--- src/rtl/pipeline_ctrl.sv ---
// ============================================================================
// Module  : pipeline_ctrl
// Purpose : 5-stage pipeline sequencing and hazard controller (stalls, flushes,
//           halt drain) with a saturating stall-cycle counter.
// Revision: 1.0 - initial release
// ============================================================================
`default_nettype none

module pipeline_ctrl #(
   parameter int CNT_W = 16,
   parameter int REG_W = 5
) (
   input  logic             CLK,
   input  logic             nRST,
   input  logic             ihit,
   input  logic             dhit,
   input  logic             mem_req,
   input  logic             ex_taken,
   input  logic             idex_dREN,
   input  logic [REG_W-1:0] idex_rd,
   input  logic [REG_W-1:0] id_rs,
   input  logic [REG_W-1:0] id_rt,
   input  logic             id_uses_rt,
   input  logic             id_halt,
   input  logic             wb_halt,
   output logic             pc_en,
   output logic             ifid_en,
   output logic             ifid_flush,
   output logic             idex_en,
   output logic             idex_flush,
   output logic             exmem_en,
   output logic             exmem_flush,
   output logic             memwb_en,
   output logic             memwb_flush,
   output logic             halt,
   output logic [CNT_W-1:0] stall_cnt
);

   typedef enum logic [1:0] {
      RUN    = 2'd0,
      DWAIT  = 2'd1,
      DRAIN  = 2'd2,
      HALTED = 2'd3
   } state_t;

   localparam logic [CNT_W-1:0] CNT_ONE = {{(CNT_W-1){1'b0}}, 1'b1};

   state_t state;
   logic   drain_pend;

   logic   dstall;
   logic   load_use;
   logic   hz_stall;
   logic   in_drain;
   logic   drain_go;

   // While parked in DWAIT the outstanding access is the one being waited on,
   // so only dhit matters there.
   assign dstall   = (state == DWAIT) ? !dhit : (mem_req & !dhit);
   assign load_use = idex_dREN && (idex_rd != '0) &&
                     ((idex_rd == id_rs) || (id_uses_rt && (idex_rd == id_rt)));
   assign in_drain = (state == DRAIN) || ((state == DWAIT) && drain_pend);
   // Hazard-caused PC freezes only; the drain-forced freeze is not counted.
   assign hz_stall = dstall || (!ex_taken && (load_use || !ihit));
   assign drain_go = id_halt && !dstall && !ex_taken && !load_use && ihit;

   always_comb begin
      pc_en       = 1'b1;
      ifid_en     = 1'b1;
      ifid_flush  = 1'b0;
      idex_en     = 1'b1;
      idex_flush  = 1'b0;
      exmem_en    = 1'b1;
      exmem_flush = 1'b0;
      memwb_en    = 1'b1;
      memwb_flush = 1'b0;
      if (state == HALTED) begin
         pc_en    = 1'b0;
         ifid_en  = 1'b0;
         idex_en  = 1'b0;
         exmem_en = 1'b0;
         memwb_en = 1'b0;
      end else begin
         if (dstall) begin
            pc_en       = 1'b0;
            ifid_en     = 1'b0;
            idex_en     = 1'b0;
            exmem_en    = 1'b0;
            memwb_flush = 1'b1;
         end else if (ex_taken) begin
            ifid_flush = 1'b1;
            idex_flush = 1'b1;
         end else if (load_use) begin
            pc_en      = 1'b0;
            ifid_en    = 1'b0;
            idex_flush = 1'b1;
         end else if (!ihit) begin
            pc_en      = 1'b0;
            ifid_flush = 1'b1;
         end
         // A taken branch during drain means HALT was wrong-path: the PC must
         // still load the target because the machine resumes fetching.
         if (in_drain && !dstall) begin
            pc_en      = ex_taken;
            ifid_flush = 1'b1;
         end
      end
   end

   always_ff @(posedge CLK) begin
      if (!nRST) begin
         state      <= RUN;
         drain_pend <= 1'b0;
         halt       <= 1'b0;
         stall_cnt  <= '0;
      end else begin
         if ((state != HALTED) && hz_stall && (stall_cnt != '1))
            stall_cnt <= stall_cnt + CNT_ONE;
         case (state)
            HALTED: begin
               state <= HALTED;
               halt  <= 1'b1;
            end
            default: begin
               if (wb_halt) begin
                  state <= HALTED;
                  halt  <= 1'b1;
               end else if (dstall) begin
                  state      <= DWAIT;
                  drain_pend <= in_drain;
               end else if (in_drain) begin
                  state      <= ex_taken ? RUN : DRAIN;
                  drain_pend <= 1'b0;
               end else begin
                  state      <= drain_go ? DRAIN : RUN;
                  drain_pend <= 1'b0;
               end
            end
         endcase
      end
   end

endmodule

`default_nettype wire

--- config.mk ---
export PLATFORM = ihp-sg13g2
export DESIGN_NAME = pipeline_ctrl
export DESIGN_NICKNAME = d
export VERILOG_FILES = /design/src/rtl/pipeline_ctrl.sv
export SDC_FILE = /design/constraint.sdc
export NUM_CORES = 1
export LEC_CHECK = 0
export BUFFER_PORTS_ARGS = -buffer_cell sg13g2_buf_2
export CAP_MARGIN = 20
export CELL_PAD_IN_SITES_DETAIL_PLACEMENT = 1
export CELL_PAD_IN_SITES_GLOBAL_PLACEMENT = 1
export CORE_UTILIZATION = 42
export DETAILED_ROUTE_END_ITERATION = 8
export MAX_ROUTING_LAYER = Metal4
export PLACE_DENSITY = 0.85
export SYNTH_ARGS = -nofsm -noshare
export SYNTH_HDL_FRONTEND = slang
export SYNTH_SLANG_ARGS = --single-unit
--- constraint.sdc ---
create_clock -name CLK -period 1.8 [get_ports CLK]
set_input_delay 0.18 -clock CLK [delete_from_list [all_inputs] [get_ports CLK]]
set_output_delay 0.18 -clock CLK [all_outputs]
set_load 0.005 [all_outputs]
=== Word-level counts from Yosys, hierarchy flattened ===
Cells that the tools add are included.

* Register bits: 20
* Output and inout port bits: 26

* Add/subtract/negate cells: 1
* Equality and inequality tests: 7
* Mux-type cells: 35
* Bitwise gates (word level): 3
* Reduce and logical (&&, ||, !) cells: 24

{| class="wikitable"
|+ Operators by type and width
! kind !! count
|-
| 1-bit two-way mux || 29
|-
| 16-bit by 1-bit adder with 16-bit output, second input constant || 1
|-
| 16-bit != test, second input constant || 1
|-
| 1-bit logical AND || 12
|-
| 2-bit two-way mux || 6
|-
| 5-bit equality test || 2
|-
| 1-bit logical NOT || 5
|-
| 5-bit nonzero test || 1
|-
| 2-bit equality test, second input constant || 2
|-
| 1-bit logical OR || 4
|-
| 2-bit by 1-bit equality test with 1-bit output, second input constant || 1
|-
| 2-bit != test, second input constant || 1
|-
| 1-bit inverter || 2
|-
| 2-bit AND reduction || 1
|-
| 2-bit nonzero test || 1
|-
| 1-bit bitwise AND || 1
|}

=== Longest topological paths before layout ===
* Depth after elaboration: 13
* Mapped depth: 7
* Mapped depth without buffers: 6

=== Worst setup path before layout ===
No wires, ideal clock.

* Path kind: flip-flop to flip-flop
* Start point: reg stall_cnt[2]
* End point: reg stall_cnt[8]
* Setup time: 122 ps
* Arrival: 1102 ps
* Required time: 1678 ps
* Slack: 576 ps
* Cell stages (with the launch flop): 8
* Cells stage by stage: dfrbpq_1 and4_1 and4_1 buf_2 and4_1 nor2b_1 nand3_1 mux2_1

* Cells in the longest elaborated chain, start to end: 2
* Elaborated cells on any way between the ends: 3
* Classes of those cells: add/sub (1); eq/ne (1); reduce/logical (1)

{| class="wikitable"
|+ Ends and longest elaborated chain
! element !! RTL line !! RTL
|-
| start: declaration || 36 || <nowiki>output logic [CNT_W-1:0] stall_cnt</nowiki>
|-
| start signal: assignment || 118 || <nowiki>stall_cnt <= stall_cnt + CNT_ONE;</nowiki>
|-
| branches (longest 2 deep; another with 16-bit by 1-bit adder with 16-bit output) || - ||
|}

Parallel ways; which one is timed is not known.
A chain may end at the register's enable or synchronous reset.

=== Final worst setup path ===
* Start point: reg state[1]
* End point: reg stall_cnt[5]

* Cells in the longest elaborated chain, start to end: 5
* Elaborated cells on any way between the ends: 6
* Classes of those cells: eq/ne (2); mux (1); reduce/logical (3)

{| class="wikitable"
|+ Ends and longest elaborated chain
! element !! RTL line !! RTL
|-
| start: declaration || 48 || <nowiki>state_t state;</nowiki>
|-
| start signal: assignment || 132 || <nowiki>state <= ex_taken ? RUN : DRAIN;</nowiki>
|-
| start signal: assignment || 135 || <nowiki>state <= drain_go ? DRAIN : RUN;</nowiki>
|-
| 2-bit by 1-bit equality test with 1-bit output || 59 || <nowiki>assign dstall = (state == DWAIT) ? !dhit : (mem_req & !dhit);</nowiki>
|-
| 1-bit two-way mux || 59 ||
|-
| 1-bit logical OR || 64 || <nowiki>assign hz_stall = dstall || (!ex_taken && (load_use || !ihit));</nowiki>
|-
| 1-bit logical AND * (2 in series) || 117 || <nowiki>if ((state != HALTED) && hz_stall && (stall_cnt != '1))</nowiki>
|}

Every way passes the cells marked *; elsewhere a longest branch is shown, timed or not.

==> impl_results.md <==
- Status: finished clean
- CTS Buf Count: 5
- # resized after CTS: 0
- Slew @ Worst Pin: ~210 ps
- 1st-iter DRT viols: 48
- Sink Count: 20
- GRT busiest layer: Metal2
- First-pass GRT wire length: around 8600 microns
- GRT Metal2 Usage: 0.175
- Final setup viols: 0
- Initial Util: 0.444
- Max_cap viols: 0
- Syn Area/Cell: around 15 sq um
- WP data arrival: 1470 ps
- Slew headroom: 0.916
- Num tapcells: 0
- Placer Congestion: ~0.60
- Crit end category: register
- Die Height: 110 microns
- # fillers: slightly above 400
- Share of layout cells above drive strength 1: 0.248
- Die area: 0.0122 sq mm
- Synth Instances: roughly 160
- Max frequency: slightly above 700 MHz
- Core ar.: between 0.005 and 0.006 sq mm
- Number of global-route vias before repair: approximately 1,400
- Most common cell in the synthesized netlist: dfrbpq_1
- Worst vdd ir: 2070 uV
- CTS Root Cell: buf_4
- Hold Slack: 194 ps
- Final period utilization: 0.780
- Placed Cells incl. Taps: around 230
- Yosys reg bits: 20
- Fin cells: ~230
- Max-fanout violation count: 0
- Main synth FF type: dfrbpq_1
- Cts hold-fix bufs: 0
- Setup Buffers After CTS: 0
- Fin util: 0.565
- WP data required: 1870 ps
- HP Class: input port to register
- Worst-Skew Late Latency: 190 ps
- Clock Pin Slew Worst Setup and Hold Paths: 40 ps
- Layout Nets: about 260
- Power Density: between 300 and 400 mW/mm^2
- Die width: 110 microns
- Layout Area Growth over Synthesis: 27.3%
- Leak: roughly 130 nW
- HPWL Detailed: approximately 4500 microns
- DRT Pass-1 Iters: 4
- Total power draw: around 940 uW
- Seq/Total Area, Yosys: 0.410
- Synth top area cells: dfrbpq_1, xor2_1, and2_1
- GRT Metal4 Usage: 0
- CTS max path bufs: 2
- TritonCTS clock tree: done
- All-Layer GR Usage: 0.0875
- Std cell rows: 19
- Largest net degree at the start of global routing: 9
- Antenna diodes: 0
- H-tree Lvls: 2
- FF-to-FF Start: state[1]
- Global Route Metal3 Usage: 0.0875
- Post-synth top area share: 0.410
- DR WL/cell: roughly 23 microns
- Final hold vios: 0
- Hold_sp: nRST
- Top cells by count, synth: dfrbpq_1, nor2_1, and2_1
- # IOs: 51
- RSZ-0062 raised after global routing: false
- Startpoint Class: register
- Sum Neg Setup Slack: 0 ps
- Initial antenna violation count: 0
- Final antenna-violating net count: 0
- DR DRC count: 0
- Worst-path maximum fanout: 8
- Fin crit period: between 1000 and 1500 ps
- WL final: around 5400 microns
- Vias after detailed routing: 1,277
- Crit Path Class: register to register
- Clk_skew: 6.11 ps
- Netlist Area Pre-Place: approximately 0.0024 sq mm
- Distinct cells, synth: 29
- Slew Limit Fails: 0
- Synth Warn #: 1
- Post-synth top area cell: dfrbpq_1
- Via density: ~5.5
- CP Launch Point: state[1]
- IO Port Bufs: just under 50
- GRT overflow: 0
## kinds of logic (layout without fill, tap and decap cells)
kind of cell | Yosys count | in the layout | synth area share
AOI/OAI and AO/OA | 28 | 28 | 0.123
xor gates and xnor gates | 10 | 10 | 0.0607
buffers and inverters | 21 | 75 | 0.0562
DFF | 20 | 20 | 0.410
muxes | 7 | 7 | 0.0532
other | 2 | 21 | 0.00607
and+or+nand+nor | 73 | 73 | 0.291
## path summary, 6_finish.rpt
check                      end  cells past startpoint  slack (ps)
setup reg to reg  stall_cnt[5]                      8         400
setup / recovery  stall_cnt[5]                      8         400
hold reg to reg     drain_pend                      2         320
hold / removal            halt                      3         190
## final cells by class
| type | count | area (sq um) | share of cell area |
|---|---|---|---|
| clock buffer | 5 | 72.6 | 0.0239 |
| timing repair buffer | 56 | 497 | 0.163 |
| sequential | 20 | 980 | 0.322 |
| tie | 21 | 152 | 0.0501 |
| inverter | 14 | 78.0 | 0.0257 |
| multi-input combinational | 118 | 1260 | 0.415 |
## through the flow
step                area [sq um]  worst slack, ps
floorplan                   2530              576
global placement            2970              356
detailed placement          2970              229
CTS                         3040              372
global route                3040              247
finish                      3040              396
## worst max-delay path: stages, from the launching register on
cell and delay (ps):
dfrbpq_1 210, nand2b_1 100, a21oi_1 200, o21ai_1 120, o21ai_1 110, buf_2 170
buf_1 110, nand3_1 110, mux2_1 160
## metal layers
metal / part of all wire / vias to the layer above / wire (microns)
Metal1: - / 695 / -
Metal2: 0.63 / 564 / 3400
Metal3: 0.35 / 18 / 1890
Metal4: 0.013 / 0 / 67
Metal5: 0 / - / 0
## state kept, by name (all words and copies together), names as in the netlist
register / count
stall_cnt: 16
state: 2
halt: 1
drain_pend: 1
## report_power, final
group,total [mW],internal [mW],switching (mW)
Sequential,0.619,0.612,0.00688
Clock,0.199,0.102,0.0969
Combinational,0.121,0.0558,0.0649
Total,0.939,0.770,0.169
## placed cells by master, fill, tap and decap left out, types with 3 or more instances in the layout
cell	synthesis	final
nand4_1	4	4
dfrbpq_1	20	20
and3_1	3	3
buf_4	0	5
nand2_1	4	4
buf_2	3	50
nor2_1	17	17
nor2b_1	3	3
a221oi_1	3	3
a21o_1	6	6
nand2b_1	3	3
and2_1	14	14
tiehi	1	20
mux2_1	7	7
xor2_1	9	9
o21ai_1	7	7
nand3_1	11	11
a21oi_1	11	11
and4_1	5	5
nor3_1	5	5
buf_1	4	6
inv_1	13	13
(Power assumes the default switching activity.)
